===== src/rtl/cic_comb.sv =====
// CIC comb section: N cascaded y[n] = x[n] - x[n-M] stages that advance only on
// the decimated sample strobe, one register per stage, modular arithmetic.
module cic_comb #(
    parameter int WIDTH      = 16,
    parameter int N_STAGES   = 3,
    parameter int DIFF_DELAY = 1
) (
    input  logic                    clk,
    input  logic                    rstn,
    input  logic signed [WIDTH-1:0] in,
    input  logic                    in_valid,
    output logic signed [WIDTH-1:0] out,
    output logic                    out_valid
);

    // Growth is budgeted upstream, so the difference simply wraps.
    function automatic logic signed [WIDTH-1:0] wrap_sub(
        input logic signed [WIDTH-1:0] a,
        input logic signed [WIDTH-1:0] b
    );
        return a - b;
    endfunction

    logic signed [WIDTH-1:0] x_s [N_STAGES+1];
    logic [N_STAGES:0]       v_s;

    assign x_s[0] = in;
    assign v_s[0] = in_valid;

    for (genvar k = 0; k < N_STAGES; k++) begin : g_stage
        logic signed [WIDTH-1:0] dly_q [DIFF_DELAY];
        logic signed [WIDTH-1:0] stg_q;
        logic signed [WIDTH-1:0] stg_d;
        logic                    vld_q;

        always_comb stg_d = wrap_sub(x_s[k], dly_q[DIFF_DELAY-1]);

        // ---- stage k register boundary ----
        always_ff @(posedge clk or negedge rstn) begin
            if (!rstn) begin
                for (int i = 0; i < DIFF_DELAY; i++) dly_q[i] <= '0;
                stg_q <= '0;
                vld_q <= 1'b0;
            end else begin
                vld_q <= v_s[k];
                if (v_s[k]) begin
                    stg_q    <= stg_d;
                    dly_q[0] <= x_s[k];
                    for (int i = 1; i < DIFF_DELAY; i++) dly_q[i] <= dly_q[i-1];
                end
            end
        end

        assign x_s[k+1] = stg_q;
        assign v_s[k+1] = vld_q;
    end

    assign out       = x_s[N_STAGES];
    assign out_valid = v_s[N_STAGES];

endmodule


===== config.mk =====
export PLATFORM = ihp-sg13g2
export DESIGN_NAME = cic_comb
export DESIGN_NICKNAME = d
export VERILOG_FILES = /design/src/rtl/cic_comb.sv
export SDC_FILE = /design/constraint.sdc
export NUM_CORES = 1
export LEC_CHECK = 0
export ABC_AREA = 1
export BUFFER_PORTS_ARGS = -buffer_cell sg13g2_buf_2
export CORE_MARGIN = 22
export CORE_UTILIZATION = 60
export CTS_BUF_LIST = sg13g2_buf_4
export DETAILED_ROUTE_END_ITERATION = 8
export HOLD_SLACK_MARGIN = 0.08
export PLACE_DENSITY = 0.81
export SYNTH_ARGS = -nofsm -noshare
export SYNTH_HDL_FRONTEND = slang
export SYNTH_SLANG_ARGS = --single-unit
export TNS_END_PERCENT = 1

===== constraint.sdc =====
create_clock -name clk -period 1.95 [get_ports clk]
set_input_delay 0 -clock clk [delete_from_list [all_inputs] [get_ports clk]]
set_output_delay 0 -clock clk [all_outputs]
set_load 0.005 [all_outputs]

-- Yosys cells after proc, flatten, opt, wreduce, memory -nomap -nowiden
Index checks and enable logic that the tools add are counted.
- logic and storage cells: 12
- output and inout port bits: 17
- bits in registers: 99
- add/sub/neg operators: 3
- operators with widths (kind ; number):
    16-bit subtractor ; 3

-- Logic depth before layout (Yosys ltp)
Gate-level depths: netlist (run 1).
- depth after elaboration: 1
- depth in mapped cells: 23
- gate-level depth less buffers: 23

-- Worst setup path before layout (run 1)
No wires, ideal clock.
- kind: register -> register
- from: reg g_stage[0].stg_q[0]
- to: reg g_stage[1].stg_q[14]
- setup time: 0.117 ns
- data required time: 1.833 ns
- arrival time: 1.407 ns
- stages on the path, launching flop included: 21
- path buffers: 0
- setup slack: 0.427 ns
- cells stage by stage: dfrbpq_1 nor2_2 o21ai_1 nand2_2 nand2_2 nand2_2 nand2_2 nand2_2 nand2_2 nand2_2 nand2_2 nand3_1 nand3_1 nand3b_1 nand2b_2 nand3_1 nand2_2 nand2_2 nand2b_2 nand3_1 nand2_1
- cells in the longest elaborated chain, start to end: 1
- RTL lines (what ; line ; text):
    from (decl) ; 32 ; logic signed [WIDTH-1:0] stg_q;
    from (signal assigned) ; 47 ; stg_q <= stg_d;
    16-bit subtractor ; 21 ; return a - b;
    to (signal assigned) ; 47 ;
    to (decl) ; 32 ;
No other way between the ends.
A chain may end at the register's enable or synchronous reset.

-- Worst setup path after layout (run 1)
- from: reg g_stage[1].stg_q[1]
- to: reg g_stage[2].stg_q[15], in the netlist out[15]
- cells in the longest elaborated chain, start to end: 1
- RTL lines (what ; line):
    16-bit subtractor ; 21
    to (signal assigned) ; 47
    to (decl) ; 32
No other way between the ends.

==> impl_results.md, run 1 <==
* Metal3 Wirelength at roughly 5.5 mm
* GRT Total Usage at 6.849%
* GPL Wtd Cong at about 0.5
* Number of global-route vias before repair at around 4400
* Via Count at roughly 4300
* Crit path capture: out[15]$_DFFE_PN0P_
* Slowest stage delay, CP at 220 ps
* Routed Antenna Nets at 0
* Crit path launch: g_stage[1].stg_q[1]$_DFFE_PN0P_
* Power Total at about 6.4 mW
* First-pass GRT wire length at 24.06 mm
* Reg-to-reg slack, setup at 220 ps
* CP Cell Sequence: xnor2_1 -> nand2_1 -> nand2_2 -> nand2_2 -> nand2_2 -> nand2_2 -> nand3_1 -> nand3_1 -> nand2_1 -> nand3_1 -> nand2_1 -> nand3_1 -> nand2_2 -> nand2_2 -> nand2_2 -> nand2_1 -> nand2_2 -> nand2_1 -> nand2_1 -> nand3_1 -> nand2_1
* Hold Vio Cnt, Final at 0
* Register Area at between 4000 and 5000 sq um
* Critical path class: flop to flop
* CTS max path bufs at 2
* Drt total wl at about 14 mm
* Pins over their fanout limit at 1
* Final Max Tran Viols at 0
* Proportion of layout cells with a drive suffix above 1 at between 10% and 20%
* # rows at 33
* Type of origin of the critical path: flop
* Peak VDD IR at 0.008214 V
* Routed Metal4 length at between 300 and 400 microns
* P&R area growth vs syn at 10.76%
* Diodes inserted at 0
* Post-Synthesis Cells at around 670
* DIE HEIGHT at 172.2 microns
* Crit-path max FO at 4
* Synth warnings at 1
* Clock slew seen by the registers of the worst setup and hold paths at 50 ps
* Register area share after synthesis at 49.18%
* RSZ-0062 raised after global routing: true
* Overflow after GRT at 0
* CTS resizes at 0
* CP dominant cell by count: nand2_2
* CTS tree: built
* Post-DR vias/cell at 5.514
* Top FF cell, synth: dfrbpq_1
* HP Class: input port to flop
* Leakage at 371.6 nW
* Distinct cell type count after synthesis at 25
* Worst EP required at 2130 ps
* Initial antenna violation count at 0
* DRC viols at 0
* Fmax at 579.3 MHz
* Core Box Area at 15930 sq um
* Area occupied by multi-input gates at roughly 4400 sq um
* Arr. time, crit path at roughly 1900 ps
* Die ar. at 29650 sq um
* IO Count at 36
* Final worst-path setup slack at roughly 220 ps
* HPWL Detailed at 10.57 mm
* Well Taps at 0
* DR pass1 iterations at 4
* Final setup fails at 0
* Routed length on Metal2 at 7.877 mm
* Die Wd at around 170 microns
* Setup WS pre-CTS at around 220 ps
* Number of CTS-inserted buffers at 17
* Worst slew pin tran at 231.0 ps
* Seq cells post-synth at 99
* Clock Skew at 5.804 ps
* Routed wire length per instance at 17.79 microns
* H-tree Lvls at 4
* Port-buffer cells at 35
* Initial core utilization at between 60% and 70%
* Final min period at 1726 ps
* Largest net degree at the start of global routing at 17
* Max_slew headroom at 90.79%
* Fin crit share at 88.53%
* Min Hold Slack at 123.9 ps
* Crit-path slowest cell: dfrbpq_1
* Max-capacitance violation count at 0
* Syn_nets at 691
* Average cell area after synthesis at between 10 and 15 sq um
* Fillers at 798
* Post-Syn Area at roughly 10000 sq um
* Worst r2r src: g_stage[1].stg_q[1]$_DFFE_PN0P_
* Clk sinks at 99
* Crit. End Element: flop
* Clock Latency Late Sink at 300 ps
* Final #Nets at slightly below 800
* Reg2reg end: out[15]$_DFFE_PN0P_
* Pwr dens at 581.5 nW/um^2
* Failing checks: max-fanout violations
* Clock Root Buffer: buf_4
* Reg2Reg Depth at 21
* DRT iter0 DRCs at 182
* Status: finished with violations
==> Yosys cell counts, drive strengths merged (2+ instances only) <==
cell type	number	area share, %
a21oi	74	6.8
nand3b	2	0.26
xor2	12	1.8
xnor2	38	5.6
dfrbpq	99	49
nand3	29	2.7
a22oi	8	0.88
nand2b	28	2.7
o21ai	42	3.9
nor2	81	6.1
nor2b	10	0.92
inv	69	3.9
mux2	3	0.55
nand2	151	13
buf	24	2.0
==> metrics by stage <==
step	util, %	setup TNS, ps	std cells	cell area, sq um
detailed placement	64.70	0	726	10300
CTS	68.54	0	774	10920
floorplan	-	0	672	9861
global route	68.58	-26.90	775	10920
global placement	64.70	0	726	10300
finish	68.58	0	775	10920
==> how the worst min path moves through the flow <==
stage              from                              end  slack [ps]  cells after the start
6_report          in[8]  g_stage[0].stg_q[8]$_DFFE_PN0P_         120                      6
5_1_grt           in[8]  g_stage[0].stg_q[8]$_DFFE_PN0P_         120                      6
4_1_cts           in[8]  g_stage[0].stg_q[8]$_DFFE_PN0P_         100                      6
3_5_place_dp   in_valid  g_stage[0].dly_q[8]$_DFFE_PN0P_         180                      2
3_3_place_gp      in[7]  g_stage[0].dly_q[7]$_DFFE_PN0P_         180                      3
2_1_floorplan  in_valid       g_stage[0].vld_q$_DFF_PN0_          30                      0
==> critical path, delay by kind of cell (launching register included) <==
family,cells,cell delay (ps)
xor+xnor,1,120
simple gates,20,1300
flops,1,220
==> sequential cells by signal, summed over array words and instances (netlist names) <==
signal and flops:
g_stage.dly_q 48, g_stage.vld_q 2, g_stage.stg_q 32, out_valid 1, out 16
==> layout by cell type, fill, tap and decap left out, drive strengths merged, types with 2 or more instances in the layout <==
master       instances
nor2                81
xor2                12
dlygate4sd3         18
a22oi                8
nand2              151
nor2b               10
inv                 82
dfrbpq              99
mux2                 3
o21ai               42
nand3               29
buf                 96
xnor2               38
a21oi               74
nand2b              28
nand3b               2
==> layout make-up <==
| class | instances | area share, % |
|---|---|---|
| flip-flops and latches | 99 | 44.40 |
| multi-input cells | 480 | 40.51 |
| repair buffers | 97 | 8.638 |
| inverters | 69 | 3.538 |
| clock buffers | 17 | 2.259 |
| clock inverters | 13 | 0.6478 |
==> report_power, final <==
part	internal, mW	switching, mW	total [mW]
sequential	3.45	0.250	3.70
combinational	0.857	1.01	1.87
clock	0.339	0.444	0.783
==> metal layers <==
metal   share of wire [%]  global-route usage [%]  up-vias
Metal4                2.8                       0        0
Metal2                 57                   18.39     1796
Metal1                  -                       -     2404
Metal5                  0                       0        -
Metal3                 40                   10.02       73
==> repair_timing <==
action | CTS | global route
setup endpoints to repair | 0 | 3
hold buffers | 18 | 0
setup buffers | 0 | 1
hold endpoints to repair | 32 | 0
==> logic make-up (layout without fill, tap and decap cells) <==
kind of cell	after synthesis	in the layout	share of synthesized area, %
AND/OR/NAND/NOR	302	302	25.28
multiplexers	3	3	0.5520
flip-flops	99	99	49.18
buffers and inverters	93	196	5.943
XOR/XNOR	50	50	7.360
AO/OA/AOI/OAI	125	125	11.68
(Power assumes the default switching activity.)
==> run 2: changes to the inputs <==
Settings changed: MAX_ROUTING_LAYER set to Metal4.
==> run 2 against run 1 <==
Compared with the run above: the flow still finishes with violations (max-fanout violations); count of clock-buffer cells in the layout unchanged; via count decreased by 0.35%; register-to-register slack about the same; utilization unchanged; first-iteration DRC count increased by 1.6%; critical path type unchanged; highest routed layer unchanged.
==> impl_results.md, run 2 (synthesis gave the netlist of run 1 again) <==
* Fillers at 798
* P&R area growth vs syn at 10.76%
* Die Wd at 172.2 microns
* Drt total wl at 13.81 mm
* Setup WS pre-CTS at ~220 ps
* # placed instances at 726
* Final setup fails at 0
* GPL Wtd Cong at around 0.6
* Max_slew headroom at 90.78%
* Leakage at 371.6 nW
* Status: finished with violations
* Switching power at about 1.7 mW
* Routed wire length per instance at around 18 microns
* IO Count at 36
* Routed Antenna Nets at 0
* Pwr dens at a little under 600 nW/um^2
* H-tree Lvls at 4
* Clock Latency Late Sink at roughly 300 ps
* Slowest stage delay, CP at 220 ps
* Final worst-path setup slack at 218.0 ps
* Metal3 Wirelength at between 5 and 6 mm
* Initial core utilization at 61.92%
* Number of CTS-inserted buffers at 17
* Critical path class: flop to flop
* Clock Root Buffer: buf_4
* Fin crit share at 88.82%
* Die ar. at 29650 sq um
* Final #Nets at 783
* Max-capacitance violation count at 0
* Commonest cells after routing, fill and taps aside: 111 x nand2_1, 99 x dfrbpq_1, 78 x inv_1, 78 x nor2_1, 74 x a21oi_1
* Crit-path slowest cell: dfrbpq_1
* HP Class: input port to flop
* Crit path launch: g_stage[1].stg_q[1]$_DFFE_PN0P_
* Reg2Reg Depth at 21
* Hold Vio Cnt, Final at 0
* Reg-to-reg slack, setup at 220 ps
* Logic pwr share at between 20 and 30%
* Max FFs per register at 48
* CP Cell Sequence: xnor2_1 -> nand2_1 -> nand2_2 -> nand2_2 -> nand2_2 -> nand2_2 -> nand3_1 -> nand3_1 -> nand2_1 -> nand3_1 -> nand2_1 -> nand3_1 -> nand2_2 -> nand2_2 -> nand2_2 -> nand2_1 -> nand2_2 -> nand2_1 -> nand2_1 -> nand3_1 -> nand2_1
* Arr. time, crit path at 1910 ps
* Switching part of the total power at 26.85%
* Area occupied by multi-input gates at 4425 sq um
* Crit-path max FO at 4
* Worst EP required at about 2100 ps
* Routed Metal4 length at 313 microns
* Pins over their fanout limit at 1
* Fmax at 577.4 MHz
* DR pass1 iterations at 4
* Worst r2r src: g_stage[1].stg_q[1]$_DFFE_PN0P_
* First-pass GRT wire length at 24.09 mm
* Clock Skew at between 8 and 9 ps
* Proportion of layout cells with a drive suffix above 1 at 13.55%
* Post-route insts no fill at 775
* DRC viols at 0
* CTS tree: built
* Clk sinks at 99
* Peak VDD IR at between 0.008 and 0.009 V
* Initial antenna violation count at 0
* Type of origin of the critical path: flop
* HPWL Detailed at 10.57 mm
* GRT Total Usage at 9.523%
* Well Taps at 0
* Worst slew pin tran at 231.1 ps
* Overflow after GRT at 0
* DRT iter0 DRCs at 185
* Diodes inserted at 0
* Routed length on Metal2 at roughly 8.0 mm
* Register Area at 4850 sq um
* Clock slew seen by the registers of the worst setup and hold paths at approximately 50 ps
* Min Hold Slack at approximately 130 ps
* Reg2reg end: out[15]$_DFFE_PN0P_
* Internal Power at 4.645 mW
* RSZ-0062 raised after global routing: true
* DIE HEIGHT at 172.2 microns
* Via Count at 4258
* CP dominant cell by count: nand2_2
* Final Max Tran Viols at 0
* Top reg by flops: g_stage.dly_q
* Post-DR vias/cell at 5.494
* Failing checks: max-fanout violations
* Clock power frac at 12.3%
* Part of the power in registers at 58.2%
* Port-buffer cells at 35
* Core Box Area at 15930 sq um
* Largest net degree at the start of global routing at 17
* CTS max path bufs at 2
* Crit. End Element: flop
* Leading cell type in the layout, fill and taps excluded: nand2_1
* Crit path capture: out[15]$_DFFE_PN0P_
* Number of global-route vias before repair at 4398
* Final min period at 1732 ps
* # rows at 33
run 2: cell counts in the layout (fill, tap and decap cells not counted):
Identical to the previous run, type by type.
run 2: how the worst min path moves through the flow:
| stage | cells past startpoint | to | start | slack, ps |
|---|---|---|---|---|
| after CTS | 6 | g_stage[0].stg_q[8]$_DFFE_PN0P_ | in[8] | 100 |
| final | 6 | g_stage[0].stg_q[8]$_DFFE_PN0P_ | in[8] | 130 |
| after global routing | 6 | g_stage[0].stg_q[8]$_DFFE_PN0P_ | in[8] | 110 |
| after floorplan | 0 | g_stage[0].vld_q$_DFF_PN0_ | in_valid | 30 |
| after detailed placement | 2 | g_stage[0].dly_q[8]$_DFFE_PN0P_ | in_valid | 180 |
| after global placement | 3 | g_stage[0].dly_q[7]$_DFFE_PN0P_ | in[7] | 180 |
run 2: worst max-delay path: cells and delay by family, from the launching register on:
| kind | cells | cell delay, ps |
|---|---|---|
| xor gates and xnor gates | 1 | 120 |
| and+or+nand+nor | 20 | 1300 |
| DFF | 1 | 220 |
run 2: final cells by class:
class / instances / share of cell area [%]
clock buffer: 17 / 2.259
timing repair buffer: 97 / 8.638
clock inverter: 13 / 0.6478
inverter: 69 / 3.538
sequential: 99 / 44.40
multi-input combinational: 480 / 40.51
run 2: layer usage:
metal,part of all wire (%),GRT usage (%),up-vias
Metal4,2.3,0,0
Metal5,0,-,-
Metal3,40,10.01,64
Metal2,58,18.41,1794
Metal1,-,-,2400
run 2: power by group through the flow:
stage / combinational [mW] / clock (mW) / sequential, mW
detailed placement: 1.84 / 0 / 3.74
CTS: 1.88 / 0.808 / 3.71
finish: 1.87 / 0.780 / 3.70
floorplan: 1.47 / 0 / 3.67
global placement: 1.78 / 0 / 3.72
global route: 2.14 / 0.878 / 3.75
run 2: per-stage QoR:
| step | cell area (sq um) | util (%) | setup TNS, ps | total power [mW] |
|---|---|---|---|---|
| after detailed placement | 10300 | 64.70 | 0 | 5.582 |
| after CTS | 10920 | 68.54 | 0 | 6.392 |
| final | 10920 | 68.58 | 0 | 6.350 |
| after global placement | 10300 | 64.70 | 0 | 5.494 |
| after floorplan | 9861 | - | 0 | 5.131 |
| after global routing | 10920 | 68.58 | -32.71 | 6.761 |
run 2: timing repair:
action | 4_1_cts | 5_1_grt
endpoints found under the setup margin | 0 | 3
setup buffers | 0 | 1
gates resized for setup | 0 | 0
hold buffers | 18 | 0
hold endpoints to repair | 32 | 0
==> run 3: changes to the inputs <==
==> constraint.sdc (replaced) <==
create_clock -name clk -period 1.95 [get_ports clk]
set_input_delay 0.0975 -clock clk [delete_from_list [all_inputs] [get_ports clk]]
set_output_delay 0.0975 -clock clk [all_outputs]
set_load 0.005 [all_outputs]
==> run 3 against run 2 <==
Compared with the run above: the run still ends with max-fanout violations unresolved; via count grew 1.6%; global-route usage grew 0.095 points; utilization shrank 0.091 points; first-iteration DRC count shrank 15%; sequential power is essentially flat; hold slack gained 120 ps; die area is the same; final cell count shrank 0.26%; critical path depth is the same; sequential cell count is the same; design area shrank 0.13%; setup slack gained 0.90 ps; critical path type unchanged; largest cell class unchanged; largest power group unchanged.
==> impl_results.md, run 3 (synthesis gave the netlist of run 1 again) <==
* CTS max path bufs at 2
* Proportion of layout cells with a drive suffix above 1 at between 10% and 20%
* DR pass1 iterations at 4
* Failing checks: max-fanout violations
* Largest net degree at the start of global routing at 17
* Leakage at 377.7 nW
* Final Max Tran Viols at 0
* Overflow after GRT at 0
* Max FFs per register at 48
* GPL Wtd Cong at 0.6105
* Metal2 Usage GRT at between 10% and 20%
* RSZ-0062 raised after global routing: false
* First-pass GRT wire length at 24.34 mm
* GR Util Metal4 at less than 1%
* GRT Total Usage at 9.618%
* HPWL Detailed at about 11 mm
* Pwr dens at 583.5 nW/um^2
* Commonest cells after routing, fill and taps aside: 111 x nand2_1, 99 x dfrbpq_1, 78 x inv_1, 78 x nor2_1, 74 x a21oi_1
* Via Count at 4324
* # rows at 33
* IO Count at 36
* Initial core utilization at 61.92%
* Well Taps at 0
* Clk sinks at about 100
* Type of origin of the critical path: flop
* DRT iter0 DRCs at 157
* P&R area growth vs syn at 10.62%
* Arr. time, crit path at between 1500 and 2000 ps
* Worst EP required at 2130 ps
* Clock Skew at 8.892 ps
* CTS resizes at 0
* Crit-path max FO at 4
* Clock slew seen by the registers of the worst setup and hold paths at 50 ps
* HP Class: input port to flop
* Number of CTS-inserted buffers at 17
* Top reg by flops: g_stage.dly_q
* Hold Vio Cnt, Final at 0
* Routed Antenna Nets at 0
* Crit. End Element: flop
* Final #Nets at 781
* DIE HEIGHT at around 170 microns
* Max_slew headroom at 90.87%
* Max-capacitance violation count at 0
* Final min period at 1731 ps
* Core Box Area at 15930 sq um
* Die Wd at 172.2 microns
* Status: finished with violations
* Final setup fails at 0
* Number of global-route vias before repair at 4429
* CTS tree: built
* H-tree Lvls at 4
* Drt total wl at around 14 mm
* Die ar. at around 30000 sq um
* Diodes inserted at 0
* DRC viols at 0
* Clock Latency Late Sink at 290 ps
* Clock Root Buffer: buf_4
* Leading cell type in the layout, fill and taps excluded: nand2_1
* Grt Metal3 use at 9.759%
* Port-buffer cells at 35
* Worst slew pin tran at 228.9 ps
* Post-DR vias/cell at 5.594
* Peak VDD IR at about 0.011 V
* Power Total at between 6 and 7 mW
* Setup tns final at 0 ps
* Most Crowded Layer GR: Metal2
* Initial antenna violation count at 0
* Fmax at 577.7 MHz
* Pins over their fanout limit at 1
* Routed wire length per instance at 18.16 microns
* Fin crit share at 88.77%
* Critical path class: flop to flop
* Min Hold Slack at 248.9 ps
[run 3: worst paths after layout]
kind / startpoint / endpoint / slack, ps / cells after the start
worst max-delay path: g_stage[1].stg_q[1]$_DFFE_PN0P_ / out[15]$_DFFE_PN0P_ / 220 / 21
worst min-delay path: in[8] / g_stage[0].stg_q[8]$_DFFE_PN0P_ / 250 / 6
worst max register to register: g_stage[1].stg_q[1]$_DFFE_PN0P_ / out[15]$_DFFE_PN0P_ / 220 / 21
worst min register to register: g_stage[1].vld_q$_DFF_PN0_ / out_valid$_DFF_PN0_ / 290 / 0
max in group asynchronous: rstn / out[3]$_DFFE_PN0P_ / 910 / 5
min in group asynchronous: rstn / g_stage[0].dly_q[10]$_DFFE_PN0P_ / 370 / 2
[run 3: layout make-up]
class | count | area, sq um
multi-input cells | 480 | 4425
inverters | 69 | 386.5
clock buffers | 17 | 246.8
flip-flops and latches | 99 | 4850
repair buffers | 95 | 929.0
clock inverters | 13 | 70.76
fillers | 775 | 5019
[run 3: worst max-delay path: stages, from the launching register on]
cell,delay [ps]
dfrbpq_1,220
xnor2_1,120
nand2_1,80
nand2_2,60
nand2_2,50
nand2_2,50
nand2_2,50
nand3_1,50
nand3_1,110
nand2_1,70
nand3_1,100
nand2_1,80
nand3_1,110
nand2_2,60
nand2_2,50
nand2_2,40
nand2_1,60
nand2_2,40
nand2_1,60
nand2_1,50
nand3_1,70
nand2_1,40
[run 3: routing by layer]
metal	part of all wire, %	vias up	routed length [microns]
Metal1	-	2399	-
Metal2	59	1861	8240
Metal3	39	64	5495
Metal4	2.1	0	297
Metal5	0	-	0
[run 3: power by group]
part / switching [mW] / internal, mW
clock network: 0.443 / 0.339
logic: 1.02 / 0.857
registers: 0.254 / 3.45
[run 3: metrics by stage]
step	area (sq um)	util, %	cells	setup WS, ps
detailed placement	10290	64.60	724	207.9
CTS	10900	68.44	772	183.3
global placement	10290	64.60	724	310.4
global route	10910	68.49	773	0.03264
floorplan	9861	-	672	426.5
finish	10910	68.49	773	218.9
[run 3: repair_timing]
action                     4_1_cts  5_1_grt
setup buffers                    0        1
setup endpoints to repair        0        2
hold buffers                    18        0
hold endpoints to repair        19        0
